**src/rtl/panel_input_conditioner_pkg.sv**
```systemverilog
// rtl/panel_input_conditioner_pkg.sv - shared types and constants for the panel input conditioner
package panel_input_conditioner_pkg;

    typedef enum logic [1:0] {
        KEY_IDLE         = 2'd0,
        KEY_PRESS_WAIT   = 2'd1,
        KEY_HELD         = 2'd2,
        KEY_RELEASE_WAIT = 2'd3
    } key_state_t;

    localparam int SW_W = 8;

    // Levels the synchronizers reset to: key released, switches off
    localparam logic            KEY_IDLE_LEVEL = 1'b1;
    localparam logic [SW_W-1:0] SW_IDLE_LEVEL  = '0;

endpackage

```
**src/rtl/panel_input_conditioner_sync2.sv**
```systemverilog
// rtl/panel_input_conditioner_sync2.sv - two-flop synchronizer with asynchronous preset value
module panel_input_conditioner_sync2 #(
    parameter int           W      = 1,
    parameter logic [W-1:0] PRESET = '0
) (
    input  logic         clk,
    input  logic         rst_n,
    input  logic [W-1:0] d,
    output logic [W-1:0] q
);

    logic [W-1:0] meta;

    always_ff @(posedge clk or negedge rst_n) begin
        if (!rst_n) begin
            meta <= PRESET;
            q    <= PRESET;
        end else begin
            meta <= d;
            q    <= meta;
        end
    end

endmodule

```
**src/rtl/panel_input_conditioner.sv**
```systemverilog
// rtl/panel_input_conditioner.sv - synchronize, debounce and snapshot panel key and switch inputs
module panel_input_conditioner
    import panel_input_conditioner_pkg::*;
#(
    parameter int DEBOUNCE_CYCLES = 250000,
    parameter int CNT_W           = 18
) (
    input  logic       clk,
    input  logic       clear,
    input  logic       next_raw_n,
    input  logic       level_raw,
    input  logic [2:0] ms_raw,
    input  logic [3:0] din_raw,
    output logic       next_pulse,
    output logic       next_held,
    output logic       level_q,
    output logic [2:0] ms_q,
    output logic [3:0] din_q,
    output logic [3:0] din_snap,
    output logic [2:0] ms_snap,
    output logic       sw_changed
);

    localparam logic [CNT_W-1:0] CNT_TERM = CNT_W'(DEBOUNCE_CYCLES - 1);

    logic            key_sync;
    logic            pressed;
    logic [SW_W-1:0] sw_sync;
    logic [SW_W-1:0] sw_cand;
    logic [SW_W-1:0] sw_out;
    logic [CNT_W-1:0] kcnt;
    logic [CNT_W-1:0] scnt;
    key_state_t      key_state;

    panel_input_conditioner_sync2 #(.W(1), .PRESET(KEY_IDLE_LEVEL)) u_key_sync (
        .clk   (clk),
        .rst_n (clear),
        .d     (next_raw_n),
        .q     (key_sync)
    );

    panel_input_conditioner_sync2 #(.W(SW_W), .PRESET(SW_IDLE_LEVEL)) u_sw_sync (
        .clk   (clk),
        .rst_n (clear),
        .d     ({level_raw, ms_raw, din_raw}),
        .q     (sw_sync)
    );

    assign pressed = ~key_sync;
    assign sw_out  = {level_q, ms_q, din_q};

    always_ff @(posedge clk or negedge clear) begin
        if (!clear) begin
            key_state  <= KEY_IDLE;
            kcnt       <= '0;
            next_pulse <= 1'b0;
            next_held  <= 1'b0;
            din_snap   <= '0;
            ms_snap    <= '0;
        end else begin
            next_pulse <= 1'b0;
            case (key_state)
                KEY_IDLE: begin
                    if (pressed) begin
                        key_state <= KEY_PRESS_WAIT;
                        kcnt      <= '0;
                    end
                end
                KEY_PRESS_WAIT: begin
                    if (!pressed) begin
                        key_state <= KEY_IDLE;
                        kcnt      <= '0;
                    end else if (kcnt == CNT_TERM) begin
                        // Snapshot takes the outputs as they stand before any same-edge switch update
                        key_state  <= KEY_HELD;
                        next_pulse <= 1'b1;
                        next_held  <= 1'b1;
                        din_snap   <= din_q;
                        ms_snap    <= ms_q;
                    end else begin
                        kcnt <= kcnt + CNT_W'(1);
                    end
                end
                KEY_HELD: begin
                    if (!pressed) begin
                        key_state <= KEY_RELEASE_WAIT;
                        kcnt      <= '0;
                    end
                end
                KEY_RELEASE_WAIT: begin
                    if (pressed) begin
                        key_state <= KEY_HELD;
                    end else if (kcnt == CNT_TERM) begin
                        key_state <= KEY_IDLE;
                        next_held <= 1'b0;
                    end else begin
                        kcnt <= kcnt + CNT_W'(1);
                    end
                end
                default: key_state <= KEY_IDLE;
            endcase
        end
    end

    // scnt saturates at CNT_TERM, so a settled candidate equal to the outputs stays quiet
    always_ff @(posedge clk or negedge clear) begin
        if (!clear) begin
            sw_cand    <= SW_IDLE_LEVEL;
            scnt       <= '0;
            level_q    <= 1'b0;
            ms_q       <= '0;
            din_q      <= '0;
            sw_changed <= 1'b0;
        end else begin
            sw_changed <= 1'b0;
            if (sw_sync != sw_cand) begin
                sw_cand <= sw_sync;
                scnt    <= '0;
            end else if (scnt != CNT_TERM) begin
                scnt <= scnt + CNT_W'(1);
            end else if (sw_cand != sw_out) begin
                {level_q, ms_q, din_q} <= sw_cand;
                sw_changed             <= 1'b1;
            end
        end
    end

endmodule

```
**config.mk**
```make
export PLATFORM = ihp-sg13g2
export DESIGN_NAME = panel_input_conditioner
export DESIGN_NICKNAME = d
export VERILOG_FILES = /design/src/rtl/panel_input_conditioner_pkg.sv /design/src/rtl/panel_input_conditioner_sync2.sv /design/src/rtl/panel_input_conditioner.sv
export SDC_FILE = /design/constraint.sdc
export NUM_CORES = 1
export LEC_CHECK = 0
export BUFFER_PORTS_ARGS = -buffer_cell sg13g2_buf_2
export CAP_MARGIN = 20
export CORE_MARGIN = 30
export CORE_UTILIZATION = 53
export DETAILED_ROUTE_END_ITERATION = 10
export PLACE_DENSITY = 0.86
export SLEW_MARGIN = 20
export SYNTH_ARGS = -nofsm -noshare
export SYNTH_HDL_FRONTEND = slang
export SYNTH_SLANG_ARGS = --single-unit
export TNS_END_PERCENT = 50
```
**constraint.sdc**
```tcl
create_clock -name clk -period 1.15 [get_ports clk]
set_input_delay 0 -clock clk [delete_from_list [all_inputs] [get_ports clk]]
set_output_delay 0 -clock clk [all_outputs]
set_load 0.02 [all_outputs]
```
* Yosys cells after proc, flatten, opt, wreduce, memory -nomap -nowiden
Index checks and enable logic that the tools add are counted.
Word-level totals: flip-flop bits (word level) 82, bits of input ports 11, output and inout bits 18, logic and storage cells 70
Operators by class: $add $sub $neg 2, equality and inequality tests 15, muxes and demuxes 26, bitwise gates (word level) 3, reductions and logical operators 8
Operator list (count):
- 18-bit 2-to-1 mux | 7
- 18-bit one-hot mux with 4 select lines | 1
- 18-bit by 1-bit adder with 18-bit output (second input constant) | 2
- 18-bit equality test (second input constant) | 1
- 18-bit inequality test (second input constant) | 1
- 8-bit inequality test | 2
- 2-bit 2-to-1 mux | 6
- 1-bit 2-to-1 mux | 10
- 3-bit AND reduction | 3
- 2-bit inequality test (second input constant) | 4
- 2-bit one-hot mux with 4 select lines | 1
- 5-bit AND reduction | 1
- 2-bit equality test (second input constant) | 2
- 2-bit by 1-bit inequality test with 1-bit output (second input constant) | 2
- 4-bit AND reduction | 1
- 2-bit nonzero test | 2
- 3-bit by 2-bit inequality test with 1-bit output (second input constant) | 1
- 3-bit inequality test (second input constant) | 1
- 1-bit NOT | 3
- 2-bit by 1-bit equality test with 1-bit output (second input constant) | 1
- 2-bit logical NOT | 1
- 1-bit one-hot mux with 2 select lines | 1

* Longest topological paths before layout
Gate-level depths: netlist of the first run.
depth in word-level cells 4, gate-level depth with buffers 7, depth with buffers taken out 5

* Modules after synthesis
From an unflattened synthesis of the first run, not the netlist that was laid out.
Second synthesis, totals: cells, all modules 343, area total of the unflattened synthesis 6657.0 um2
By module, submodules not included:
- panel_input_conditioner | times used 1, cells each 323, area each 5760.6 um2, seq. area each 3135.3 um2
- panel_input_conditioner_sync2 (u_sw_sync) | times used 1, cells each 16, area each 783.8 um2, seq. area each 783.8 um2
- panel_input_conditioner_sync2 (u_key_sync) | times used 1, cells each 4, area each 112.5 um2, seq. area each 98.0 um2

* Worst setup path after synthesis of the first run
Ideal clock, no wire load.
kind reg2reg, start register scnt[4], end register din_q[0], setup time 119 ps, arrival 1090 ps, data required time 1031 ps, path slack -60 ps, stages on the path, launching flop included 8, buffers on the path 2, period minus slack after synthesis 1210 ps, cell sequence dfrbpq_1 > nor4_2 > and4_1 > and3_1 > buf_2 > nand4_1 > buf_4 > mux2_1
Between the ends: word-level cells in the longest chain between the ends 3
Ends and longest elaborated chain:
- start, declared | line panel_input_conditioner.sv:32 | logic [CNT_W-1:0] scnt;
- start signal, assigned | line panel_input_conditioner.sv:120 | scnt <= scnt + CNT_W'(1);
- 18-bit inequality test | line panel_input_conditioner.sv:119 | end else if (scnt != CNT_TERM) begin
- 1-bit NOT (no source line)
- 3-bit AND reduction (no source line)
- end signal, assigned | line panel_input_conditioner.sv:122 | {level_q, ms_q, din_q} <= sw_cand;
- end, declared | line panel_input_conditioner.sv:18 | output logic [3:0] din_q,
No other way between the ends. A chain may end at the register's enable or synchronous reset.

* Worst setup path after layout of the first run
start register kcnt[1], end register kcnt[3]
Between the ends: word-level cells in the longest chain between the ends 4, elaborated cells on any way between the ends 6, those cells by class add/sub (1); eq/ne (1); mux (4)
Ends and longest elaborated chain:
- start, declared | line panel_input_conditioner.sv:31 | logic [CNT_W-1:0] kcnt;
- start signal, assigned | line panel_input_conditioner.sv:81 | kcnt <= kcnt + CNT_W'(1);
- start signal, assigned | line panel_input_conditioner.sv:97 | kcnt <= kcnt + CNT_W'(1);
- 18-bit by 1-bit adder with 18-bit output / 18-bit equality test (equally long branches)
- 18-bit 2-to-1 mux (*) | line panel_input_conditioner.sv:73, panel_input_conditioner.sv:93
- 18-bit 2-to-1 mux (on tied branches) | line panel_input_conditioner.sv:91, panel_input_conditioner.sv:70
- 18-bit one-hot mux with 4 select lines (*) | line panel_input_conditioner.sv:62 | case (key_state)
Mark *: on every way between the ends. The rest lies on a longest branch, timed or not. The select of a mux whose other input is x is not followed.

==> results.yml, run 1 <==
global_routing:
  antenna_found_initial: 0
  grt_pass1_vias: 3315
  grt_overflow: 0
  grt_usage_pct: 6.156
  grt_max_degree: 17
  grt_pass1_wl_mm: 22.03
floorplanning:
  coreArea_um2: 13060
  fp-row-count: 30
  num_io_pins: 29
  die_x_um: 175.8
  start_util_pct: 54.42
  tap_cells: 0
  die_h_um: 175.8
  die_area_um2: 30910
power:
  vdd_drop_max_v: 0.009327
  power.density_nw_per_um2: 669.8
  finalPower_mw: 5.956
  leakagePower_nw: 327.8
cells_and_area:
  final_common_cell: "buf_1"
  post-route-util_pct: 68.07
  mostFrequentLayoutCells: "buf_1 (88), dfrbpq_1 (63), buf_2 (49)"
  layout.nets: 540
  drive_gt1_share_pct: 20.70
  layout-area-overhead-vs-synth_pct: 25.09
  antennaDiodeCount: 0
  fin_area_um2: 8892
  final_cell_count_no_fill: 541
  fillers: 540
clock_network:
  clk_path_buf_depth: 2
  cts_buffers: 17
  cts_tree: "done"
  htree_levels: 4
  clock_latency_ns: 0.33
  clk_pin_slew_ns: 0.04
  clockRootBuffer: "buf_4"
  cts.sinks: 82
timing:
  finClkSkew_ns: 0.004180
  slew_headroom_pct: 90.97
  whs_ns: 0.03473
  max_freq_ghz: 0.8336
  rsz0062_at_grt: "yes"
  hold_viol: 0
  fin_ws_ns: -0.04965
  slew_violations: 0
  finalSetupViolCount: 13
  min_period_ns: 1.200
  drv_fanout: 1
  finalCritPeriodShare_pct: 104.3
  tightest_slew_ns: 0.2264
logic_synthesis:
  synth_seq_area_share_pct: 56.51
  synth-seq-cells: 82
  synth_compound_gate_area_share_pct: 5.893
  syn_nets: 390
  synth_area_per_cell_um2: 18.76
  synth_mux_area_share_pct: 5.105
  yosysUniqueCellTypes: 31
  synth-simple-area-share_pct: 21.77
  synth_area_um2: 7109
  synth_comb_area_leader: "simple AND/OR/NAND/NOR gates"
  synthXorXnorAreaFrac_pct: 6.738
  ys.flop_type: "dfrbpq_1"
  syn_inst: 379
  yosys_warnings: 1
drt:
  drt-pass1-iter-count: 4
  wl_per_cell_um: 26.96
  drc: 0
  routed_wl_mm: 14.58
  drt_iter0_drc: 238
  viasPerCell: 6.407
  dr_total_vias: 3466
  antenna_left: 0
hold_path:
  hold_class: "primary input to async pin"
setup_path:
  startpoint: "kcnt[1]"
  arrival_ns: 1.42
  path_max_fanout: 7
  cp-end-kind: "flip-flop"
  worstReg2RegStart: "kcnt[1]"
  worst_ep_required_time_ns: 1.37
  path_class: "flip-flop to flip-flop"
  critPathLaunchType: "flip-flop"
outcome:
  violations: "max-fanout violations, negative setup slack"
  status: "finished, violations left"
placed_design:
  place_congestion: 0.4835
  portBuffers: 28
  postPlaceCellArea_um2: 7949
  post-dp-hpwl_mm: 9.679
  place_inst: 484
flow_run:
  maxCapViolCount: 0
per-layer routing:
| layer | track usage (%) | vias to the layer above | wire [um] |
|---|---|---|---|
| Metal1 | - | 1696 | - |
| Metal2 | 17.38 | 1597 | 8409 |
| Metal3 | 7.996 | 173 | 5180 |
| Metal4 | 0.3737 | 0 | 994 |
| Metal5 | 0 | - | 0 |
worst paths after layout:
path                       cells after the start  slack (ns)           endpoint
max reg2reg                                    6       -0.05            kcnt[3]
min                                            2        0.03         sw_cand[5]
max in group asynchronous                      3        0.79           din_q[0]
min reg2reg                                    0        0.20     u_sw_sync.q[2]
max                                            6       -0.05            kcnt[3]
min in group clk                               2        0.13  u_sw_sync.meta[0]
critical path, cell delays in order, from the launching register on:
cell	delay, ns
dfrbpq_2	0.19
buf_2	0.12
and4_2	0.23
nand3_1	0.14
buf_2	0.13
a221oi_1	0.16
a21o_1	0.12
report_power, final:
part / switching [mW] / internal [mW]
Clock: 0.771 / 1.09
Sequential: 0.0233 / 3.88
Combinational: 0.117 / 0.0814
registers in the layout, indices dropped and copies added (netlist names):
| name | count |
|---|---|
| next_pulse | 1 |
| ms_snap | 3 |
| din_q | 4 |
| u_key_sync.q | 1 |
| level_q | 1 |
| scnt | 18 |
| din_snap | 4 |
| u_sw_sync.q | 8 |
| sw_cand | 8 |
| next_held | 1 |
| u_sw_sync.meta | 8 |
| kcnt | 18 |
| key_state | 2 |
| sw_changed | 1 |
| u_key_sync.meta | 1 |
| ms_q | 3 |
area by class of cell:
type	count	area, um^2	share of cell area, %
sequential	82	4052	45.56
clock inverter	14	76.20	0.8570
multi-input combinational	259	2936	33.01
inverter	17	92.53	1.041
timing repair buffer	152	1344	15.12
clock buffer	17	391.9	4.407
through the flow:
step           setup slack [ns]  TNS [ns]
2_1_floorplan          -0.04749   -0.3995
3_3_place_gp           -0.01901  -0.05172
3_5_place_dp           -0.07553   -0.7230
4_1_cts                -0.01325  -0.02399
5_1_grt                 -0.1036    -1.021
6_report               -0.04965   -0.2022
cells by family (layout without fill, tap and decap cells):
family,Yosys count,after routing
mux,20,20
buf+inv,38,200
xor+xnor,33,33
flops,82,82
compound gates,42,42
simple gates,164,164
synth_stat cells (9+ instances only):
cell type / count / area share (%)
nand3_1: 17 / 2.2
nor2_1: 34 / 3.5
dfrbpq_1: 82 / 57
buf_1: 14 / 1.4
inv_1: 17 / 1.3
a21oi_1: 11 / 1.4
nor4_1: 13 / 2.0
xor2_1: 23 / 4.7
mux2_1: 20 / 5.1
nand2_1: 29 / 3.0
nand4_1: 16 / 2.5
nor3_1: 9 / 1.1
o21ai_1: 19 / 2.4
xnor2_1: 10 / 2.0
what timing repair did:
| action | CTS | global route |
|---|---|---|
| hold buffers | 9 | 0 |
| hold endpoints to repair | 9 | 0 |
| setup endpoints to repair | 30 | 50 |
| gates resized for setup | 12 | 36 |
| setup buffers | 5 | 12 |
| pin swaps | 10 | 20 |
(Power assumes the default switching activity.)
==> run 2, diff against run 1 <==
CORE_UTILIZATION = 55   (was 53)
CTS_BUF_LIST = sg13g2_buf_4   (was not set)
PLACE_DENSITY = 0.89   (was 0.86)
==> results.yml, run 2 (synthesis results as in run 1) <==
outcome:
  status: "finished, violations left"
  violations: "max-fanout violations, negative setup slack"
clock_network:
  cts_buffers: 17
  cts_tree: "done"
  htree_levels: 4
  clk_pin_slew_ns: 0.05
  clk_path_buf_depth: 2
  clockRootBuffer: "buf_4"
  cts.sinks: 82
  clock_latency_ns: 0.29
hold_path:
  hold_path_end: "u_sw_sync.meta[0]"
  hold_class: "primary input to flip-flop"
  hold_start: "din_raw[0]"
  hold_depth: 2
global_routing:
  grt_pass1_vias: 3354
  grt_pass1_wl_mm: 22.35
  grt_usage_pct: 6.337
  grt_max_degree: 17
  antenna_found_initial: 0
  grt_overflow: 0
timing:
  finClkSkew_ns: 0.008322
  drv_fanout: 1
  finalCritPeriodShare_pct: 111.5
  min_period_ns: 1.282
  setup_tns_ns: -1.584
  tightest_slew_ns: 0.2522
  slew_headroom_pct: 89.94
  hold_viol: 0
  max_freq_ghz: 0.7799
  finalSetupViolCount: 26
  rsz0062_at_grt: "yes"
  slew_violations: 0
  fin_ws_ns: -0.1322
cells_and_area:
  fillers: 539
  drive_gt1_share_pct: 21.68
  final_cell_count_no_fill: 535
  mostFrequentLayoutCells: "buf_1 (84), dfrbpq_1 (59), buf_2 (46)"
  final_common_cell: "buf_1"
  antennaDiodeCount: 0
  top_regs: "kcnt: 18 flops, scnt: 18 flops"
  layout.nets: 534
  layout-area-overhead-vs-synth_pct: 22.66
setup_path:
  critPathLaunchType: "flip-flop"
  reg2reg_to: "kcnt[3]"
  worstReg2RegStart: "kcnt[5]"
  reg2reg_depth: 6
  cp_slowest_cell: "dfrbpq_2"
  max_stage_delay_ns: 0.21
  path_max_fanout: 4
  arrival_ns: 1.46
  cp-end-kind: "flip-flop"
  path_cells: "or3_1, nor4_2, nand3_1, buf_2, a221oi_1, a21o_1"
  r2r_slack_ns: -0.13
  worst_ep_required_time_ns: 1.32
  path_class: "flip-flop to flip-flop"
drt:
  viasPerCell: 6.634
  routed_wl_mm: 15.23
  drt-metal2-wl_mm: 8.393
  antenna_left: 0
  wl_per_cell_um: 28.47
  dr_wl_metal4_mm: 1.478
  dr_total_vias: 3549
  metal3_wirelength_mm: 5.362
  drt_iter0_drc: 292
  drt-pass1-iter-count: 5
  drc: 0
power:
  vdd_drop_max_v: 0.006210
  leakagePower_nw: 321.3
  power.density_nw_per_um2: 613.5
placed_design:
  post-dp-hpwl_mm: 10.61
  place_inst: 474
  place_congestion: 0.4806
  portBuffers: 28
floorplanning:
  fp-row-count: 30
  coreArea_um2: 12850
  die_h_um: 173.7
  die_x_um: 173.7
  die_area_um2: 30170
  tap_cells: 0
  start_util_pct: 55.34
  num_io_pins: 29
flow_run:
  maxCapViolCount: 0
[run 2: final cells by class]
type / instances / area [um^2] / share of cell area [%]
flip-flops and latches: 82 / 4059 / 46.55
clock inverters: 14 / 76.20 / 0.8739
multi-input cells: 259 / 2939 / 33.71
clock buffers: 17 / 246.8 / 2.830
repair buffers: 146 / 1305 / 14.96
inverters: 17 / 94.35 / 1.082
[run 2: how the worst max path moves through the flow]
stage | start | slack [ns] | end | cells past startpoint
final | kcnt[5] | -0.13 | kcnt[3] | 6
after detailed placement | sw_cand[4] | -0.09 | scnt[9] | 6
after global routing | kcnt[5] | -0.19 | kcnt[3] | 6
after CTS | scnt[4] | -0.04 | level_q | 6
after global placement | sw_cand[3] | -0.02 | scnt[6] | 6
after floorplan | kcnt[4] | -0.05 | din_snap[0] | 5
[run 2: through the flow]
| step | hold WS, ns | utilization (%) | setup WS, ns | instance area, um^2 | power (mW) |
|---|---|---|---|---|---|
| after floorplan | 0.03223 | - | -0.04749 | 7116 | 4.009 |
| final | 0.1792 | 67.88 | -0.1322 | 8720 | 5.350 |
| after global placement | 0.09127 | 61.33 | -0.01603 | 7878 | 4.082 |
| after detailed placement | 0.09149 | 61.33 | -0.08645 | 7878 | 4.100 |
| after CTS | 0.1623 | 65.90 | -0.03654 | 8466 | 5.334 |
| after global routing | 0.1432 | 67.88 | -0.1880 | 8720 | 5.485 |
[run 2: what timing repair did]
item                                    4_1_cts  5_1_grt
gates resized for setup                      16       38
endpoints found under the setup margin       42       55
cloned                                        0        0
setup buffers                                 5       16
hold buffers                                 10        0
pin swaps                                    11       16
endpoints found under the hold margin        13        0
[run 2: worst max-delay path: cells and delay by family (launching register included)]
family          cells  cell delay [ns]
simple gates        3             0.56
compound gates      2             0.25
flops               1             0.21
buf+inv             1             0.14
[run 2: layer usage]
layer | share of wire, % | track usage [%]
Metal4 | 9.7 | 0.4224
Metal5 | 0 | 0
Metal2 | 55 | 17.70
Metal3 | 35 | 8.362
[run 2: power breakdown]
group / internal (mW) / switching (mW)
Clock: 0.576 / 0.677
Combinational: 0.0801 / 0.118
Sequential: 3.87 / 0.0282
Total: 4.53 / 0.823
==> run 3, diff against run 2 <==
CORE_ASPECT_RATIO = 0.9   (was not set)
==> results.yml, run 3 (synthesis results as in run 1) <==
drt:
  dr_total_vias: 3588
  metal3_wirelength_mm: 5.848
  drt_iter0_drc: 411
  drt-metal2-wl_mm: 8.405
  drt-pass1-iter-count: 4
  viasPerCell: 6.657
  antenna_left: 0
  wl_per_cell_um: 28.72
  routed_wl_mm: 15.48
  drc: 0
  dr_wl_metal4_mm: 1.222
floorplanning:
  die_area_um2: 30190
  die_x_um: 179.8
  coreArea_um2: 12650
  num_io_pins: 29
  tap_cells: 0
  fp-row-count: 28
  start_util_pct: 56.20
  die_h_um: 167.9
outcome:
  status: "finished, violations left"
  violations: "max-fanout violations, negative setup slack"
hold_path:
  hold_depth: 2
  hold_class: "primary input to flip-flop"
cells_and_area:
  drive_gt1_share_pct: 22.82
  top_regs: "kcnt: 18 flops, scnt: 18 flops"
  antennaDiodeCount: 0
  fin_area_um2: 8769
  layout-area-overhead-vs-synth_pct: 23.35
  mostFrequentLayoutCells: "buf_1 (78), dfrbpq_1 (63), buf_2 (53)"
  final_common_cell: "buf_1"
  layout.nets: 537
clock_network:
  clk_path_buf_depth: 2
  cts.sinks: 82
  clock_latency_ns: 0.29
  cts_tree: "done"
  htree_levels: 4
  clk_pin_slew_ns: 0.05
  cts_buffers: 17
  clockRootBuffer: "buf_4"
timing:
  fin_ws_ns: -0.06189
  finalSetupViolCount: 16
  rsz0062_at_grt: "yes"
  whs_ns: 0.1653
  max_freq_ghz: 0.8252
  setup_tns_ns: -0.3157
  slew_headroom_pct: 90.40
  finalCritPeriodShare_pct: 105.4
  min_period_ns: 1.212
  drv_fanout: 1
  tightest_slew_ns: 0.2408
  finClkSkew_ns: 0.006200
  slew_violations: 0
  hold_viol: 0
global_routing:
  grt_usage_pct: 6.756
  grt_overflow: 0
  grt_max_degree: 17
  antenna_found_initial: 0
  grt_pass1_vias: 3393
  grt_pass1_wl_mm: 23.12
setup_path:
  path_class: "flip-flop to flip-flop"
  reg2reg_depth: 6
  critPathLaunchType: "flip-flop"
  path_max_fanout: 5
  cp-end-kind: "flip-flop"
  worst_ep_required_time_ns: 1.29
  arrival_ns: 1.35
power:
  finalPower_mw: 5.371
  leakagePower_nw: 308.0
  vdd_drop_max_v: 0.01409
  p_comb_share_pct: 4.0
  switching_power_uw: 834.6
  swShare_pct: 15.54
  power.density_nw_per_um2: 612.5
  pwr-share-clk_pct: 23.6
  power_frac_seq_pct: 72.5
  intPower_mw: 4.536
placed_design:
  post-dp-hpwl_mm: 10.38
  portBuffers: 28
  dp_slack_ns: -0.08006
  postPlaceCellArea_um2: 7898
  place_congestion: 0.4833
flow_run:
  maxCapViolCount: 0
==> run 3: cell types whose count changed in the layout (fill, tap and decap cells not counted), sizes merged <==
cell	delta
buf	+3
inv	+1
==> run 3: layer usage <==
| layer | track usage, % | share of wire (%) | vias to the layer above |
|---|---|---|---|
| Metal5 | 0 | 0.026 | - |
| Metal4 | 0.3066 | 7.9 | 2 |
| Metal3 | 9.222 | 38 | 217 |
| Metal2 | 18.44 | 54 | 1679 |
| Metal1 | - | - | 1690 |
==> run 3: critical path, stage by stage (launching register included) <==
cell and delay, ns:
dfrbpq_2 0.22, nor4_1 0.16, nand4_1 0.19, nor4_2 0.14, buf_2 0.13, a21oi_1 0.05
nor4_1 0.18
==> run 3: metrics by stage <==
step	util, %	std cells
5_1_grt	69.32	539
2_1_floorplan	-	379
6_report	69.32	539
3_5_place_dp	62.44	472
4_1_cts	68.10	532
3_3_place_gp	62.38	471
==> run 3: final timing paths <==
| kind | slack [ns] | end | from |
|---|---|---|---|
| min in group asynchronous | 0.34 | kcnt[11] | clear |
| min | 0.17 | u_sw_sync.meta[7] | level_raw |
| max reg2reg | -0.06 | kcnt[1] | kcnt[8] |
| min reg2reg | 0.20 | u_sw_sync.q[3] | u_sw_sync.meta[3] |
| max | -0.06 | kcnt[1] | kcnt[8] |
| max in group asynchronous | 0.28 | u_sw_sync.meta[4] | clear |
==> run 3: cell type report <==
type	instances	area, um^2
clock buffers	17	246.8
clock inverters	15	81.65
fillers	527	3881
inverters	17	94.35
multi-input cells	259	2941
flip-flops and latches	82	4052
repair buffers	149	1354
==> run 3: power by group through the flow <==
stage	logic [mW]	clock network [mW]	registers, mW
global placement	0.159	0	3.93
global route	0.227	1.38	3.89
finish	0.213	1.27	3.89
CTS	0.198	1.27	3.89
floorplan	0.0772	0	3.93
detailed placement	0.170	0	3.93
==> run 3: timing repair <==
item                                   in CTS  in global routing
pin swaps                                  11                 14
hold buffers                               10                  0
setup endpoints to repair                  30                 52
gates resized for setup                    19                 36
endpoints found under the hold margin      13                  0
setup buffers                              18                 10
